[config.mk]
export PLATFORM = asap7
export DESIGN_NAME = mnist_infer_sequencer_flat
export DESIGN_NICKNAME = d
export VERILOG_FILES = /design/src/rtl/mnist_infer_sequencer_if.sv /design/src/rtl/mnist_infer_sequencer.sv /design/src/flat_wrapper.sv
export SDC_FILE = /design/constraint.sdc
export NUM_CORES = 1
export LEC_CHECK = 0
export ABC_CLOCK_PERIOD_IN_PS = 335
export BUFFER_PORTS_ARGS = -buffer_cell BUFx2_ASAP7_75t_R
export CAP_MARGIN = 20
export CORE_MARGIN = 2
export CORE_UTILIZATION = 55
export CORNER = TC
export DETAILED_ROUTE_END_ITERATION = 10
export PLACE_DENSITY_LB_ADDON = 0.3
export SLEW_MARGIN = 30
export SYNTH_ARGS = -nofsm -noshare
export SYNTH_HDL_FRONTEND = slang
export SYNTH_SLANG_ARGS = --single-unit
[constraint.sdc]
# times in ps, capacitances in fF
create_clock -name clk -period 335 [get_ports clk]
set_clock_uncertainty 10 [all_clocks]
set_input_delay 50.25 -clock clk [delete_from_list [all_inputs] [get_ports clk]]
set_output_delay 50.25 -clock clk [all_outputs]
set_load 1 [all_outputs]
[src/rtl/mnist_infer_sequencer_if.sv]
// Handshake and core-facing bus between the pixel source, the
// inference sequencer and the MNIST accelerator core.
interface mnist_infer_sequencer_if;
   logic [7:0] s_data;
   logic       s_valid;
   logic       s_ready;
   logic       core_rst;
   logic [7:0] pixel_out;
   logic [9:0] l1_addr;
   logic [6:0] l2_addr;
   logic       l2_en;
   logic [3:0] digit_in;
   logic [3:0] res_digit;
   logic       res_valid;
   logic       res_ready;
   logic       busy;

   modport master (
      input  s_data, s_valid, digit_in, res_ready,
      output s_ready, core_rst, pixel_out, l1_addr, l2_addr,
      output l2_en, res_digit, res_valid, busy
   );

   modport slave (
      output s_data, s_valid, digit_in, res_ready,
      input  s_ready, core_rst, pixel_out, l1_addr, l2_addr,
      input  l2_en, res_digit, res_valid, busy
   );
endinterface

[src/rtl/mnist_infer_sequencer.sv]
// Streams one image into the MNIST core, sweeps layer 2, then
// returns the captured digit over a valid/ready result port.
module mnist_infer_sequencer #(
   parameter int NUM_PIXELS = 784,
   parameter int NUM_HIDDEN = 128,
   parameter int L1_LAT     = 4,
   parameter int L2_LAT     = 4
) (
   input logic clk,
   input logic rst,
   mnist_infer_sequencer_if.master bus
);

   localparam int MAX_LAT = (L1_LAT > L2_LAT) ? L1_LAT : L2_LAT;
   localparam int DW      = $clog2(MAX_LAT + 1);

   localparam logic [9:0]    LAST_PIX = 10'(NUM_PIXELS - 1);
   localparam logic [6:0]    LAST_HID = 7'(NUM_HIDDEN - 1);
   localparam logic [DW-1:0] L1_LAST  = DW'(L1_LAT - 1);
   localparam logic [DW-1:0] L2_LAST  = DW'(L2_LAT - 1);

   typedef enum logic [2:0] {
      S_IDLE,
      S_CLEAR,
      S_LOAD,
      S_L1_DRAIN,
      S_L2_RUN,
      S_L2_DRAIN,
      S_RESULT
   } state_e;

   state_e        state_q, state_d;
   logic [9:0]    cnt_q, cnt_d;
   logic [DW-1:0] drain_q, drain_d;
   logic          s_ready_q, s_ready_d;
   logic          core_rst_q, core_rst_d;
   logic [7:0]    pixel_out_q, pixel_out_d;
   logic [9:0]    l1_addr_q, l1_addr_d;
   logic [6:0]    l2_addr_q, l2_addr_d;
   logic          l2_en_q, l2_en_d;
   logic [3:0]    res_digit_q, res_digit_d;
   logic          res_valid_q, res_valid_d;
   logic          busy_q, busy_d;
   logic          beat;

   assign beat = bus.s_valid & s_ready_q;

   always_comb begin
      state_d     = state_q;
      cnt_d       = cnt_q;
      drain_d     = drain_q;
      pixel_out_d = 8'd0;
      l1_addr_d   = l1_addr_q;
      l2_addr_d   = l2_addr_q;
      res_digit_d = res_digit_q;
      res_valid_d = res_valid_q;

      unique case (state_q)
         S_IDLE: begin
            if (bus.s_valid) state_d = S_CLEAR;
         end
         S_CLEAR: begin
            cnt_d     = 10'd0;
            l1_addr_d = 10'd0;
            state_d   = S_LOAD;
         end
         S_LOAD: begin
            // stall cycles present a zero pixel, which the MAC ignores
            if (beat) begin
               pixel_out_d = bus.s_data;
               l1_addr_d   = cnt_q;
               cnt_d       = cnt_q + 10'd1;
               if (cnt_q == LAST_PIX) begin
                  state_d = S_L1_DRAIN;
                  drain_d = '0;
               end
            end
         end
         S_L1_DRAIN: begin
            if (drain_q == L1_LAST) begin
               state_d   = S_L2_RUN;
               l2_addr_d = 7'd0;
            end else begin
               drain_d = drain_q + DW'(1);
            end
         end
         S_L2_RUN: begin
            if (l2_addr_q == LAST_HID) begin
               state_d = S_L2_DRAIN;
               drain_d = '0;
            end else begin
               l2_addr_d = l2_addr_q + 7'd1;
            end
         end
         S_L2_DRAIN: begin
            if (drain_q == L2_LAST) begin
               res_digit_d = bus.digit_in;
               res_valid_d = 1'b1;
               state_d     = S_RESULT;
            end else begin
               drain_d = drain_q + DW'(1);
            end
         end
         S_RESULT: begin
            if (res_valid_q & bus.res_ready) begin
               res_valid_d = 1'b0;
               state_d     = S_IDLE;
            end
         end
         default: state_d = S_IDLE;
      endcase

      s_ready_d  = (state_d == S_LOAD);
      core_rst_d = (state_d == S_CLEAR);
      l2_en_d    = (state_d == S_L2_RUN) || (state_d == S_L2_DRAIN);
      busy_d     = (state_d != S_IDLE);
   end

   always_ff @(posedge clk) begin
      if (rst) begin
         state_q     <= S_IDLE;
         cnt_q       <= 10'd0;
         drain_q     <= '0;
         s_ready_q   <= 1'b0;
         core_rst_q  <= 1'b1;
         pixel_out_q <= 8'd0;
         l1_addr_q   <= 10'd0;
         l2_addr_q   <= 7'd0;
         l2_en_q     <= 1'b0;
         res_digit_q <= 4'd0;
         res_valid_q <= 1'b0;
         busy_q      <= 1'b0;
      end else begin
         state_q     <= state_d;
         cnt_q       <= cnt_d;
         drain_q     <= drain_d;
         s_ready_q   <= s_ready_d;
         core_rst_q  <= core_rst_d;
         pixel_out_q <= pixel_out_d;
         l1_addr_q   <= l1_addr_d;
         l2_addr_q   <= l2_addr_d;
         l2_en_q     <= l2_en_d;
         res_digit_q <= res_digit_d;
         res_valid_q <= res_valid_d;
         busy_q      <= busy_d;
      end
   end

   assign bus.s_ready   = s_ready_q;
   assign bus.core_rst  = core_rst_q;
   assign bus.pixel_out = pixel_out_q;
   assign bus.l1_addr   = l1_addr_q;
   assign bus.l2_addr   = l2_addr_q;
   assign bus.l2_en     = l2_en_q;
   assign bus.res_digit = res_digit_q;
   assign bus.res_valid = res_valid_q;
   assign bus.busy      = busy_q;

endmodule

[src/flat_wrapper.sv]
// flat-port wrapper written by rule: the top's interface ports become plain ports
module mnist_infer_sequencer_flat 
#(
   parameter int NUM_PIXELS = 784,
   parameter int NUM_HIDDEN = 128,
   parameter int L1_LAT     = 4,
   parameter int L2_LAT     = 4
)
  (clk, rst, bus_s_data, bus_s_valid, bus_digit_in, bus_res_ready, bus_s_ready, bus_core_rst, bus_pixel_out, bus_l1_addr, bus_l2_addr, bus_l2_en, bus_res_digit, bus_res_valid, bus_busy);
  mnist_infer_sequencer_if bus_i ();
  input logic clk;
  input logic rst;
  input wire logic [$bits(bus_i.s_data)-1:0] bus_s_data;
  input wire logic [$bits(bus_i.s_valid)-1:0] bus_s_valid;
  input wire logic [$bits(bus_i.digit_in)-1:0] bus_digit_in;
  input wire logic [$bits(bus_i.res_ready)-1:0] bus_res_ready;
  output wire logic [$bits(bus_i.s_ready)-1:0] bus_s_ready;
  output wire logic [$bits(bus_i.core_rst)-1:0] bus_core_rst;
  output wire logic [$bits(bus_i.pixel_out)-1:0] bus_pixel_out;
  output wire logic [$bits(bus_i.l1_addr)-1:0] bus_l1_addr;
  output wire logic [$bits(bus_i.l2_addr)-1:0] bus_l2_addr;
  output wire logic [$bits(bus_i.l2_en)-1:0] bus_l2_en;
  output wire logic [$bits(bus_i.res_digit)-1:0] bus_res_digit;
  output wire logic [$bits(bus_i.res_valid)-1:0] bus_res_valid;
  output wire logic [$bits(bus_i.busy)-1:0] bus_busy;
  assign bus_i.s_data = bus_s_data;
  assign bus_i.s_valid = bus_s_valid;
  assign bus_i.digit_in = bus_digit_in;
  assign bus_i.res_ready = bus_res_ready;
  assign bus_s_ready = bus_i.s_ready;
  assign bus_core_rst = bus_i.core_rst;
  assign bus_pixel_out = bus_i.pixel_out;
  assign bus_l1_addr = bus_i.l1_addr;
  assign bus_l2_addr = bus_i.l2_addr;
  assign bus_l2_en = bus_i.l2_en;
  assign bus_res_digit = bus_i.res_digit;
  assign bus_res_valid = bus_i.res_valid;
  assign bus_busy = bus_i.busy;
  mnist_infer_sequencer #(.NUM_PIXELS(NUM_PIXELS), .NUM_HIDDEN(NUM_HIDDEN), .L1_LAT(L1_LAT), .L2_LAT(L2_LAT)) u_core (.clk(clk), .rst(rst), .bus(bus_i));
endmodule
[asap7_excerpts/config.mk]
# Some lines of asap7/config.mk
# A value set with ?= is a default, which the design's own settings replace.
export DONT_USE_CELLS          = *x1p*_ASAP7* *xp*_ASAP7*
export DONT_USE_CELLS          += SDF* ICG*
export PLACE_DENSITY ?= 0.60
export MIN_ROUTING_LAYER       ?= M2
export MIN_CLK_ROUTING_LAYER   ?= M4
export MAX_ROUTING_LAYER       ?= M7
[asap7_excerpts/tech.lef]
# Some lines of asap7/lef/asap7_tech_1x_201209.lef
LAYER M1
  TYPE ROUTING ;
  DIRECTION VERTICAL ;
  PITCH 0.036 ;
  WIDTH 0.018 ;
END M1
LAYER M2
  TYPE ROUTING ;
  DIRECTION HORIZONTAL ;
  WIDTH 0.018 ;
  PITCH 0.045 0.036 ;
END M2
LAYER M3
  TYPE ROUTING ;
  DIRECTION VERTICAL ;
  PITCH 0.036 ;
  WIDTH 0.018 ;
END M3
LAYER M4
  TYPE ROUTING ;
  DIRECTION HORIZONTAL ;
  PITCH 0.048 ;
  WIDTH 0.024 ;
END M4
LAYER M5
  TYPE ROUTING ;
  DIRECTION VERTICAL ;
  PITCH 0.048 ;
  WIDTH 0.024 ;
END M5
LAYER M6
  TYPE ROUTING ;
  DIRECTION HORIZONTAL ;
  PITCH 0.064 ;
  WIDTH 0.032 ;
END M6
LAYER M7
  TYPE ROUTING ;
  DIRECTION VERTICAL ;
  PITCH 0.064 ;
  WIDTH 0.032 ;
  TYPE ROUTING ;
  DIRECTION VERTICAL ;
END M7
# Some lines of asap7/lef/asap7sc7p5t_28_R_1x_220121a.lef
SITE asap7sc7p5t
  CLASS CORE ;
  SIZE 0.054 BY 0.270 ;
END asap7sc7p5t
[asap7_excerpts/setRC.tcl]
# Some lines of asap7/setRC.tcl
# kohm/um and fF/um, for estimates until the routed wires are extracted.
set_layer_rc -layer M2 -resistance 4.62311E-02 -capacitance 1.84542E-01
set_layer_rc -layer M3 -resistance 3.63251E-02 -capacitance 1.53955E-01
set_layer_rc -layer M4 -resistance 2.03083E-02 -capacitance 1.89434E-01
set_layer_rc -layer M5 -resistance 1.93005E-02 -capacitance 1.71593E-01
set_layer_rc -layer M6 -resistance 1.18619E-02 -capacitance 1.76146E-01
set_layer_rc -layer M7 -resistance 1.25311E-02 -capacitance 1.47030E-01
set_wire_rc -signal -resistance 3.23151E-02 -capacitance 1.73323E-01
set_wire_rc -clock -resistance 5.13971E-02 -capacitance 1.44549E-01
[asap7_excerpts/cells.lib]
/* An excerpt, not the whole library; the values are those that the flow read. Cells: for some kinds
   of gate, the type with the most instances after synthesis of run 1. Some cells of the worst setup
   path after synthesis of run 1 are included. Delay tables are given for some arcs of that path.
   Where several tables fit an arc's edges, the slowest sets its delay; tables that set no delay on
   this path are left out. Further tables are examples, with their first few index points only. All
   files have the units and conditions of the first. Other cells, attributes and tables are omitted.
   */
/* asap7/lib/NLDM/asap7sc7p5t_AO_RVT_TT_nldm_211120.lib.gz */
library (asap7sc7p5t_AO_RVT_TT_nldm_211120) {
  delay_model : table_lookup;
  capacitive_load_unit (1,ff);
  leakage_power_unit : "1pW";
  time_unit : "1ps";
  voltage_unit : "1V";
  nom_temperature : 25;
  nom_voltage : 0.7;
  operating_conditions (PVT_0P7V_25C) {
    process : 1;
    temperature : 25;
    voltage : 0.7;
  }
  lu_table_template (delay_template_7x7_x1) {
    variable_1 : input_net_transition;
    variable_2 : total_output_net_capacitance;
  }
  cell (AO32x1_ASAP7_75t_R) {
    area : 0.11664;
    pin (Y) {
      direction : output;
      function : "(A1 * A2 * A3) + (B1 * B2)";
      max_capacitance : 46.08;
      timing () {
        related_pin : "A3";
        timing_sense : positive_unate;
        timing_type : combinational;
        when : "(A1 * A2 * B1 * !B2)";
        cell_fall (delay_template_7x7_x1) {
          index_1 ("5, 10, 20, 40, 80, 160, 320");
          index_2 ("0.72, 1.44, 2.88, 5.76, 11.52, 23.04, 46.08");
          values ( \
            "29.8476, 33.2984, 38.9763, 49.0875, 68.1397, 105.643, 180.383", \
            "31.2542, 34.6926, 40.4249, 50.5347, 69.5734, 107.084, 181.827", \
            "33.9202, 37.3671, 43.119, 53.2238, 72.2815, 109.783, 184.532", \
            "39.0819, 42.5311, 48.2796, 58.3978, 77.4599, 114.929, 189.676", \
            "47.4396, 51.0664, 56.99, 67.2338, 86.3645, 123.878, 198.647", \
            "59.7563, 63.6549, 69.8468, 80.3318, 99.6069, 137.228, 211.989", \
            "78.2717, 82.5525, 89.1797, 100.038, 119.548, 157.238, 232.072" \
          );
        }
      }
    }
    pin (A1) {
      direction : input;
      capacitance : 0.502399;
    }
    pin (A2) {
      direction : input;
      capacitance : 0.416872;
    }
    pin (A3) {
      direction : input;
      capacitance : 0.465327;
    }
    pin (B1) {
      direction : input;
      capacitance : 0.443051;
    }
    pin (B2) {
      direction : input;
      capacitance : 0.401133;
    }
  }
}
/* asap7/lib/NLDM/asap7sc7p5t_INVBUF_RVT_TT_nldm_220122.lib.gz */
library (asap7sc7p5t_INVBUF_RVT_TT_nldm_211120) {
  power_lut_template (power_template_7x7_x1) {
    variable_1 : input_transition_time;
    variable_2 : total_output_net_capacitance;
  }
  cell (INVx1_ASAP7_75t_R) {
    area : 0.04374;
    leakage_power () {
      value : 51.1588;
    }
    pin (Y) {
      direction : output;
      function : "!A";
      max_capacitance : 46.08;
      internal_power () {
        related_pin : "A";
        rise_power (power_template_7x7_x1) {
          index_1 ("5, 10, 20");
          index_2 ("0.72, 1.44, 2.88");
          values ( \
            "0.121576, 0.124757, 0.126906", \
            "0.116237, 0.119238, 0.120157", \
            "0.114365, 0.116262, 0.120033" \
          );
        }
      }
    }
    pin (A) {
      direction : input;
      capacitance : 0.619928;
    }
  }
}
/* asap7/lib/NLDM/asap7sc7p5t_SEQ_RVT_TT_nldm_220123.lib */
library (asap7sc7p5t_SEQ_RVT_TT_nldm_220123) {
  power_lut_template (passive_power_template_7x1) {
    variable_1 : input_transition_time;
  }
  cell (DFFHQNx1_ASAP7_75t_R) {
    area : 0.2916;
    leakage_power () {
      value : 229.737;
    }
    pin (QN) {
      direction : output;
      function : "IQN";
      max_capacitance : 46.08;
    }
    pin (CLK) {
      direction : input;
      capacitance : 0.474736;
      internal_power () {
        when : "(!D * !QN)";
        fall_power (passive_power_template_7x1) {
          index_1 ("5, 10, 20");
          values ( \
            "0.573837, 0.570405, 0.564506" \
          );
        }
      }
    }
    pin (D) {
      direction : input;
      capacitance : 0.558822;
    }
    ff (IQN,IQNN) {
      clocked_on : "CLK";
      next_state : "!D";
    }
  }
}
/* asap7/lib/NLDM/asap7sc7p5t_SIMPLE_RVT_TT_nldm_211120.lib.gz */
library (asap7sc7p5t_SIMPLE_RVT_TT_nldm_211120) {
  lu_table_template (delay_template_7x7_x1) {
    variable_1 : input_net_transition;
    variable_2 : total_output_net_capacitance;
  }
  cell (AND3x1_ASAP7_75t_R) {
    area : 0.08748;
    leakage_power () {
      value : 100.76;
    }
    pin (Y) {
      direction : output;
      function : "(A * B * C)";
      max_capacitance : 46.08;
    }
    pin (A) {
      direction : input;
      capacitance : 0.589755;
    }
    pin (B) {
      direction : input;
      capacitance : 0.553015;
    }
    pin (C) {
      direction : input;
      capacitance : 0.55229;
    }
  }
  cell (NAND2x1_ASAP7_75t_R) {
    area : 0.08748;
    leakage_power () {
      value : 91.2355;
    }
    pin (Y) {
      direction : output;
      function : "(!A) + (!B)";
      max_capacitance : 46.08;
    }
    pin (A) {
      direction : input;
      capacitance : 0.990183;
    }
    pin (B) {
      direction : input;
      capacitance : 0.990331;
    }
  }
  cell (OR4x1_ASAP7_75t_R) {
    area : 0.10206;
    pin (Y) {
      direction : output;
      function : "(A) + (B) + (C) + (D)";
      max_capacitance : 46.08;
      timing () {
        related_pin : "D";
        timing_sense : positive_unate;
        timing_type : combinational;
        cell_fall (delay_template_7x7_x1) {
          index_1 ("5, 10, 20, 40, 80, 160, 320");
          index_2 ("0.72, 1.44, 2.88, 5.76, 11.52, 23.04, 46.08");
          values ( \
            "36.674, 40.7448, 47.3437, 58.3922, 78.1093, 115.792, 190.54", \
            "37.6846, 41.7428, 48.3407, 59.393, 79.099, 116.809, 191.546", \
            "39.549, 43.6281, 50.2253, 61.2706, 80.98, 118.685, 193.412", \
            "42.9612, 47.0284, 53.5922, 64.6341, 84.3385, 122.039, 196.768", \
            "47.8582, 52.0525, 58.8766, 70.0989, 89.9795, 127.712, 202.461", \
            "54.7942, 59.236, 66.3184, 77.8726, 98.0583, 136.125, 210.858", \
            "65.7483, 70.5089, 78.165, 90.1969, 110.737, 148.931, 224.166" \
          );
        }
      }
    }
    pin (A) {
      direction : input;
      capacitance : 0.596175;
    }
    pin (B) {
      direction : input;
      capacitance : 0.551855;
    }
    pin (C) {
      direction : input;
      capacitance : 0.547777;
    }
    pin (D) {
      direction : input;
      capacitance : 0.567232;
    }
  }
}
Word level (Yosys, flattened, before mapping)
Index checks and enable logic that the tools add are counted.
Word-level totals
  bits in registers: 50
  word-level logic and storage cells: 77
Cells by class
  add/subtract/negate cells: 3
  eq/ne operators: 21
  muxes and demuxes: 23
  bitwise gates (word level): 4
  reduce and logical (&&, ||, !) cells: 14
Operators with widths (number)
  one-hot mux 10 bit (2 select lines): 2
  2-to-1 mux 3 bit: 11
  one-hot mux 3 bit (7 select lines): 1
  2-to-1 mux 10 bit: 2
  equality test 3 bit, second input constant: 5
  2-to-1 mux 7 bit: 2
  one-hot mux 7 bit (2 select lines): 1
  equality test 3 x 2 -> 1 bit, second input constant: 4
  inequality test 2 x 1 -> 1 bit, second input constant: 6
  adder 10 x 1 -> 10 bit, second input constant: 1
  equality test 10 bit, second input constant: 1
  one-hot mux 3 bit (3 select lines): 1
  adder 7 x 1 -> 7 bit, second input constant: 1
  equality test 7 bit, second input constant: 1
  equality test 3 x 1 -> 1 bit, second input constant: 2
  AND reduction 3 bit: 2
  nonzero test 2 bit: 3
  nonzero test 3 bit: 2
  AND reduction 5 bit: 1
  inequality test 2 bit, second input constant: 2
  AND reduction 2 bit: 2
  adder 3 x 1 -> 3 bit, second input constant: 1
  zero test 3 bit: 1
  OR reduction 3 bit: 1
  6 further kinds: 9

Logic depth before layout (Yosys ltp)
Gate-level depths: netlist of run 1.
  depth in word-level cells: 6
  depth in mapped cells: 7
  gate-level depth less buffers: 5

Least setup slack after synthesis of run 1
Ideal clock, no wire load.
  path type: register -> register
  start: register u_core.l2_addr_q[0], in the netlist u_core.bus.l2_addr[0]
  end: register u_core.drain_q[1]
  library setup time: 6.4 ps
  arrival time: 267.4 ps
  data required time: 318.6 ps
  slack: 51.2 ps
  cell stages (with the launch flop): 6
  clock period less this slack: 283.8 ps
  cell sequence: DFFHQNx1 > OR4x2 > OR4x1 > AND2x2 > OR4x1 > AO32x1
Between the ends
  cells in the longest elaborated chain, start to end: 3
Ends and longest elaborated chain
  start: declaration: RTL line mnist_infer_sequencer.sv:39  | logic [6:0] l2_addr_q, l2_addr_d;
  start signal: assignment: RTL line mnist_infer_sequencer.sv:141  | l2_addr_q <= l2_addr_d;
  equality test 7 bit: RTL line mnist_infer_sequencer.sv:88  | if (l2_addr_q == LAST_HID) begin
  inequality test 2 x 1 -> 1 bit (no line)
  AND reduction 5 bit (no line)
  end signal: assignment: RTL line mnist_infer_sequencer.sv:136  | drain_q <= drain_d;
  end: declaration: RTL line mnist_infer_sequencer.sv:34  | logic [DW-1:0] drain_q, drain_d;
Every way passes these cells.
A chain may end at the register's enable or synchronous reset.

Worst setup path after layout of run 1
  start: register u_core.l2_addr_q[1], in the netlist u_core.bus.l2_addr[1]
  end: register u_core.drain_q[1]
The elaborated chain is that of the path after synthesis.

The excerpt's cells in the synthesized netlist of run 1
Cells by type
  DFFHQNx1: number 50, total area 14.580 um^2
  INVx1: number 49, total area 2.143 um^2
  NAND2x1: number 20, total area 1.750 um^2
  AND3x1: number 18, total area 1.575 um^2
  AO32x1: number 8, total area 0.933 um^2
  OR4x1: number 7, total area 0.714 um^2
  types not in the excerpt (20): number 122, total area 12.670 um^2
  all cells: number 274, total area 34.365 um^2

Slew, load and delay along the worst setup path after synthesis of run 1
Ideal clock, no wire load.
Launch
  path type: register -> register
  clock arrival at the launching flip-flop: 0.0 ps
Arc by arc
  DFFHQNx1: arc CLK->QN, transitions rise->fall, input slew 0.0 ps, fanout 7, load capacitance 4.64 fF, arc delay 64.8 ps, arrival at the output 64.8 ps
  OR4x2: arc A->Y, transitions fall->fall, input slew 46.0 ps, fanout 6, load capacitance 4.63 fF, arc delay 60.1 ps, arrival at the output 124.8 ps
  OR4x1: arc D->Y, transitions fall->fall, input slew 28.8 ps, fanout 4, load capacitance 2.63 fF, arc delay 50.6 ps, arrival at the output 175.4 ps
  AND2x2: arc B->Y, transitions fall->fall, input slew 27.4 ps, fanout 2, load capacitance 1.44 fF, arc delay 26.8 ps, arrival at the output 202.2 ps
  OR4x1: arc B->Y, transitions fall->fall, input slew 11.3 ps, fanout 1, load capacitance 0.46 fF, arc delay 34.2 ps, arrival at the output 236.3 ps
  AO32x1: arc A3->Y, transitions fall->fall, input slew 12.2 ps, fanout 1, load capacitance 0.56 fF, arc delay 31.1 ps, arrival at the output 267.4 ps
At the end point
  arrival time: 267.4 ps
  data required time: 318.6 ps
  slack: 51.2 ps

==> results of run 1 <==
==> flip-flops by register name, summed over array words and instances, names as in the netlist <==
name,flops
u_core.drain_q,3
u_core.bus.core_rst,1
u_core.bus.res_valid,1
u_core.bus.res_digit,4
u_core.cnt_q,10
u_core.state_q,3
u_core.bus.s_ready,1
u_core.bus.l2_addr,7
u_core.bus.l2_en,1
u_core.bus.pixel_out,8
u_core.bus.l1_addr,10
u_core.bus.busy,1
==> Yosys cell counts <==
cell type / n / area (sq um)
AND2x2: 7 / 0.612
AND3x1: 18 / 1.57
AND4x1: 2 / 0.204
AND5x1: 2 / 0.233
AO21x1: 13 / 1.14
AO22x2: 1 / 0.146
AO32x1: 8 / 0.933
AOI211x1: 2 / 0.350
AOI21x1: 14 / 1.63
BUFx2: 14 / 1.02
DFFHQNx1: 50 / 14.6
INVx1: 49 / 2.14
INVx2: 1 / 0.0583
NAND2x1: 20 / 1.75
NOR2x1: 10 / 0.875
NOR3x1: 2 / 0.321
OA211x2: 11 / 1.28
OA21x2: 9 / 0.919
OA31x2: 1 / 0.219
OAI21x1: 5 / 0.583
OAI22x1: 5 / 0.729
OR3x1: 16 / 1.40
OR4x1: 7 / 0.714
OR4x2: 1 / 0.117
OR5x1: 3 / 0.350
XNOR2x2: 3 / 0.481
==> cell families after synthesis <==
logic type	Yosys count	share of synthesized area, %
flops	50	42.4
xor+xnor	3	1.40
buf+inv	64	9.38
compound gates	69	23.1
simple gates	88	23.7
==> metrics by stage <==
step	power, mW	hold WS [ps]	std cells	util, %
3_3_place_gp	0.216	43.5	373	66.4
4_1_cts	0.301	6.61	389	68.7
3_5_place_dp	0.216	42.9	373	66.4
6_report	0.300	6.94	389	68.7
5_1_grt	0.307	2.71	389	68.7
2_1_floorplan	0.209	41.4	274	-
==> worst max-delay path: cells and delay by family (launching register included) <==
family,cells,cell delay [ps]
compound gates,1,32
flops,1,77
simple gates,4,182
==> power by group <==
part | internal [mW] | total (mW) | switching (mW)
sequential | 0.177 | 0.179 | 0.00193
combinational | 0.0135 | 0.0303 | 0.0167
clock | 0.0360 | 0.0907 | 0.0547
total | 0.227 | 0.300 | 0.0733
==> cell type report <==
type	count	area, sq um
Tap cell	56	1.63
Inverter	50	2.20
Sequential cell	50	14.6
Fill cell	302	18.5
Timing Repair Buffer	65	4.91
Clock buffer	8	0.758
Multi-Input combinational cell	160	16.6
==> per-layer routing <==
| layer | track usage (%) | wire length, um | vias to the layer above |
|---|---|---|---|
| M5 | 1.45 | 16 | 0 |
| M2 | 14.2 | 294 | 1385 |
| M7 | 0 | 0 | - |
| M3 | 11.1 | 305 | 147 |
| M6 | 0 | 0 | 0 |
| M1 | - | - | 1049 |
| M4 | 2.64 | 78 | 23 |
==> worst paths after layout <==
path	from	end	slack, ps
max reg2reg	u_core.bus.l2_addr[1]	u_core.drain_q[1]	35
min	bus_digit_in[3]	u_core.bus.res_digit[3]	7
min reg2reg	u_core.bus.l1_addr[1]	u_core.bus.l1_addr[1]	42
max	u_core.bus.l2_addr[1]	u_core.drain_q[1]	35
==> timing repair <==
| item | CTS | global route |
|---|---|---|
| endpoints found under the hold margin | 8 | 0 |
| hold buffers | 8 | 0 |
| setup buffers | 0 | 0 |
==> results.json, run 1 <==
{
  "endpoint_kind": "flip-flop",
  "insertion_delay_ps": 57,
  "min_path_cells": 2,
  "rsz0062_at_grt": "no",
  "initialDrtViolationCount": 105,
  "drv_slew": 0,
  "cp_slowest_cell": "DFFHQNx1",
  "die_w_um": 11.9,
  "cts_buffers": 5,
  "slowest_delay_ps": 77,
  "avgViaCountPerCell": 6.69,
  "die_height_um": 11.9,
  "final_cell_mix": "BUFx2 (63), DFFHQNx1 (50), INVx1 (49), NAND2x1 (20), AND3x1 (18)",
  "gr-total-overflow": 0,
  "cts_htree_levels": 2,
  "design_area_sq_um": 40.6,
  "cts_resized": 0,
  "drive_above_1_share_pct": 32.1,
  "ant_nets": 0,
  "place_hpwl_um": 517,
  "cts_tree": "done",
  "synthDistinctLibCells": 26,
  "num_vias": 2604,
  "drt_wl_total_um": 695,
  "rows": 28,
  "finalCritPeriodShare_pct": 89.5,
  "slew_headroom_pct": 70.8,
  "grt_pass1_wl_um": 1130,
  "synth_area_sq_um": 34.4,
  "drv_cap": 0,
  "diodes": 0,
  "critPathKind": "reg2reg",
  "peakVddDrop_v": 0.00170,
  "cp-start-kind": "flip-flop",
  "fin_nets": 348,
  "dpl-instance-area_sq_um": 39.3,
  "area_delta_synth_final_pct": 18.3,
  "r2r_cells": 5,
  "dp_slack_ps": 41.8,
  "arrival_ps": 349,
  "final_common_cell": "BUFx2",
  "grt.total_usage_pct": 6.04,
  "grt_max_degree": 21,
  "seq_area_frac_synth_pct": 42.4,
  "min_path_type": "in2reg",
  "drc_errors": 0,
  "design.portCount": 50,
  "grt_pass1_vias": 2355,
  "worst_pin_slew_ps": 93.6,
  "syn_avg_cell_area_sq_um": 0.125,
  "wl_per_cell_um": 1.79,
  "setup_viol": 0,
  "ys_ff_latch": 50,
  "crit_top_cell": "OR4x1",
  "clock_path_buffers": 2,
  "max_freq_ghz": 3.34,
  "dieArea_sq_um": 142,
  "crit_path_max_fanout": 6,
  "drtPass1Iterations": 4,
  "p_per_area_mw_per_mm2": 7390,
  "setup_ws_ps": 35.3,
  "synth_fp_nets": 290,
  "clockRootBuffer": "BUFx2",
  "start_util_pct": 58.1,
  "fin_tns_setup_ps": 0,
  "cp_cell_sequence": "OR4x2 -> OR4x1 -> AND2x2 -> OR4x1 -> AO32x1",
  "power.leakage_nw": 37.7,
  "worst-endpoint-required_ps": 384,
  "status": "finished, final reports clean",
  "hold_viol": 0,
  "fin_crit_ps": 300,
  "ys_warn_count": 1,
  "core_area_sq_um": 59.2,
  "clock_sinks": 50,
  "synthCells": 274,
  "clkTransAtPathRegs_ps": 44,
  "io_buffers": 49,
  "place_congestion": 0.537
}
Power figures use the tool's default switching activity.
==> run 2, diff against run 1 <==
- REMOVE_ABC_BUFFERS: default -> 1
==> run 2 against run 1 <==
  * Wire length decreased by 0.72%
  * Worst setup slack lost 3.4 ps
  * First-iteration DRC count down 23%
  * Largest cell class unchanged
  * Worst hold slack got worse by 4.4 ps
==> results.json, run 2 (synthesized netlist as in run 1, its figures left out) <==
{
  "status": "finished, final reports clean",
  "min_path_type": "in2reg",
  "insertion_delay_ps": 61,
  "rows": 28,
  "design_area_sq_um": 41.1,
  "setup_viol": 0,
  "fin_crit_ps": 303,
  "final_common_cell": "BUFx2",
  "place_hpwl_um": 517,
  "p_per_area_mw_per_mm2": 7840,
  "cp_slowest_cell": "DFFHQNx1",
  "io_buffers": 49,
  "design.portCount": 50,
  "drv_cap": 0,
  "worst-path-buf-inv": 0,
  "ant_nets": 0,
  "initialDrtViolationCount": 81,
  "worst_pin_slew_ps": 135,
  "dieArea_sq_um": 142,
  "start_util_pct": 58.1,
  "slew_headroom_pct": 57.8,
  "slowest_delay_ps": 78,
  "clock_sinks": 50,
  "hold_viol": 0,
  "place_congestion": 0.523,
  "cts_htree_levels": 2,
  "peakVddDrop_v": 0.00330,
  "die_height_um": 11.9,
  "finalCritPeriodShare_pct": 90.5,
  "grt_pass1_vias": 2334,
  "cts_tree": "done",
  "drc_errors": 0,
  "final_cell_mix": "BUFx2 (64), DFFHQNx1 (50), INVx1 (49), NAND2x1 (20), AND3x1 (18)",
  "area_delta_synth_final_pct": 19.6,
  "grt_pass1_wl_um": 1110,
  "cp_cell_sequence": "OR4x2 -> OR4x1 -> AO22x2 -> AO21x1 -> AOI21x1",
  "crit_path_max_fanout": 7,
  "rsz0062_at_grt": "no",
  "drtPass1Iterations": 4,
  "n_fill_cell": 322,
  "grt_max_degree": 21,
  "cts_resized": 0,
  "max_freq_ghz": 3.30,
  "endpoint_kind": "flip-flop",
  "drive_above_1_share_pct": 32.7,
  "cts_buffers": 5,
  "gr-total-overflow": 0,
  "timing.hold.ws_ps": 2.51,
  "critPathKind": "reg2reg",
  "arrival_ps": 337,
  "cts_hold_buf": 8,
  "clock_path_buffers": 2,
  "wl_per_cell_um": 1.76,
  "fin_nets": 351,
  "fin_tns_setup_ps": 0,
  "critical-path-top-delay-family": "simple AND/OR/NAND/NOR gates",
  "num_vias": 2603,
  "drt_wl_total_um": 690,
  "avgViaCountPerCell": 6.64,
  "worst-endpoint-required_ps": 369,
  "diodes": 0,
  "clockRootBuffer": "BUFx2",
  "drv_slew": 0,
  "power.leakage_nw": 38.4,
  "postCtsSetupBuffers": 0,
  "core_area_sq_um": 59.2,
  "grt.total_usage_pct": 6.00,
  "dpl-instance-area_sq_um": 39.3,
  "die_w_um": 11.9,
  "cp-start-kind": "flip-flop",
  "post-route-util_pct": 69.4,
  "clkTransAtPathRegs_ps": 52,
  "fin_total_pwr_uw": 322
}
-- run 2: changes by cell type in the layout (fill, tap and decap cells not counted), sizes merged --
cell / delta
INV: +2
BUF: +1
-- run 2: power by group --
group | total [mW] | switching [mW] | internal (mW) | leakage [nW]
Sequential | 0.179 | 0.00146 | 0.177 | 11.0
Combinational | 0.0308 | 0.0171 | 0.0137 | 26.1
Clock | 0.113 | 0.0634 | 0.0491 | 1.34
Total | 0.322 | 0.0820 | 0.240 | 38.4
-- run 2: cell type report --
cell class,count,area [sq um],area share (%)
multi-input combinational,160,16.6,40.3
sequential,50,14.6,35.5
timing repair buffer,68,5.09,12.4
inverter,50,2.20,5.36
tap,56,1.63,3.97
clock buffer,6,0.802,1.95
clock inverter,2,0.219,0.532
-- run 2: per-stage QoR --
stage,setup WS (ps),instances
2_1_floorplan,37.6,260
3_3_place_gp,47.3,374
3_5_place_dp,43.1,374
4_1_cts,35.4,390
5_1_grt,27.1,392
6_report,31.9,392
-- run 2: final timing paths --
path | start | to | slack (ps) | cells past startpoint
setup / recovery | u_core.bus.l2_addr[1] | u_core.bus.l2_addr[4] | 32 | 5
hold / removal | bus_s_data[5] | u_core.bus.pixel_out[5] | 3 | 3
setup reg to reg | u_core.bus.l2_addr[1] | u_core.bus.l2_addr[4] | 32 | 5
hold reg to reg | u_core.bus.l1_addr[3] | u_core.bus.l1_addr[3] | 43 | 1
-- run 2: routing by layer --
layer  GRT usage (%)  routed length [um]
M2              14.3                 281
M3              10.8                 314
M4              2.70                  73
M5              1.48                  21
M6                 0                   0
M7                 0                   0
-- run 2: worst reg2reg max path, delay by kind of cell (launching register included) --
family          cells  stage delay [ps]
simple gates        2              116
flops               1               78
compound gates      3               83
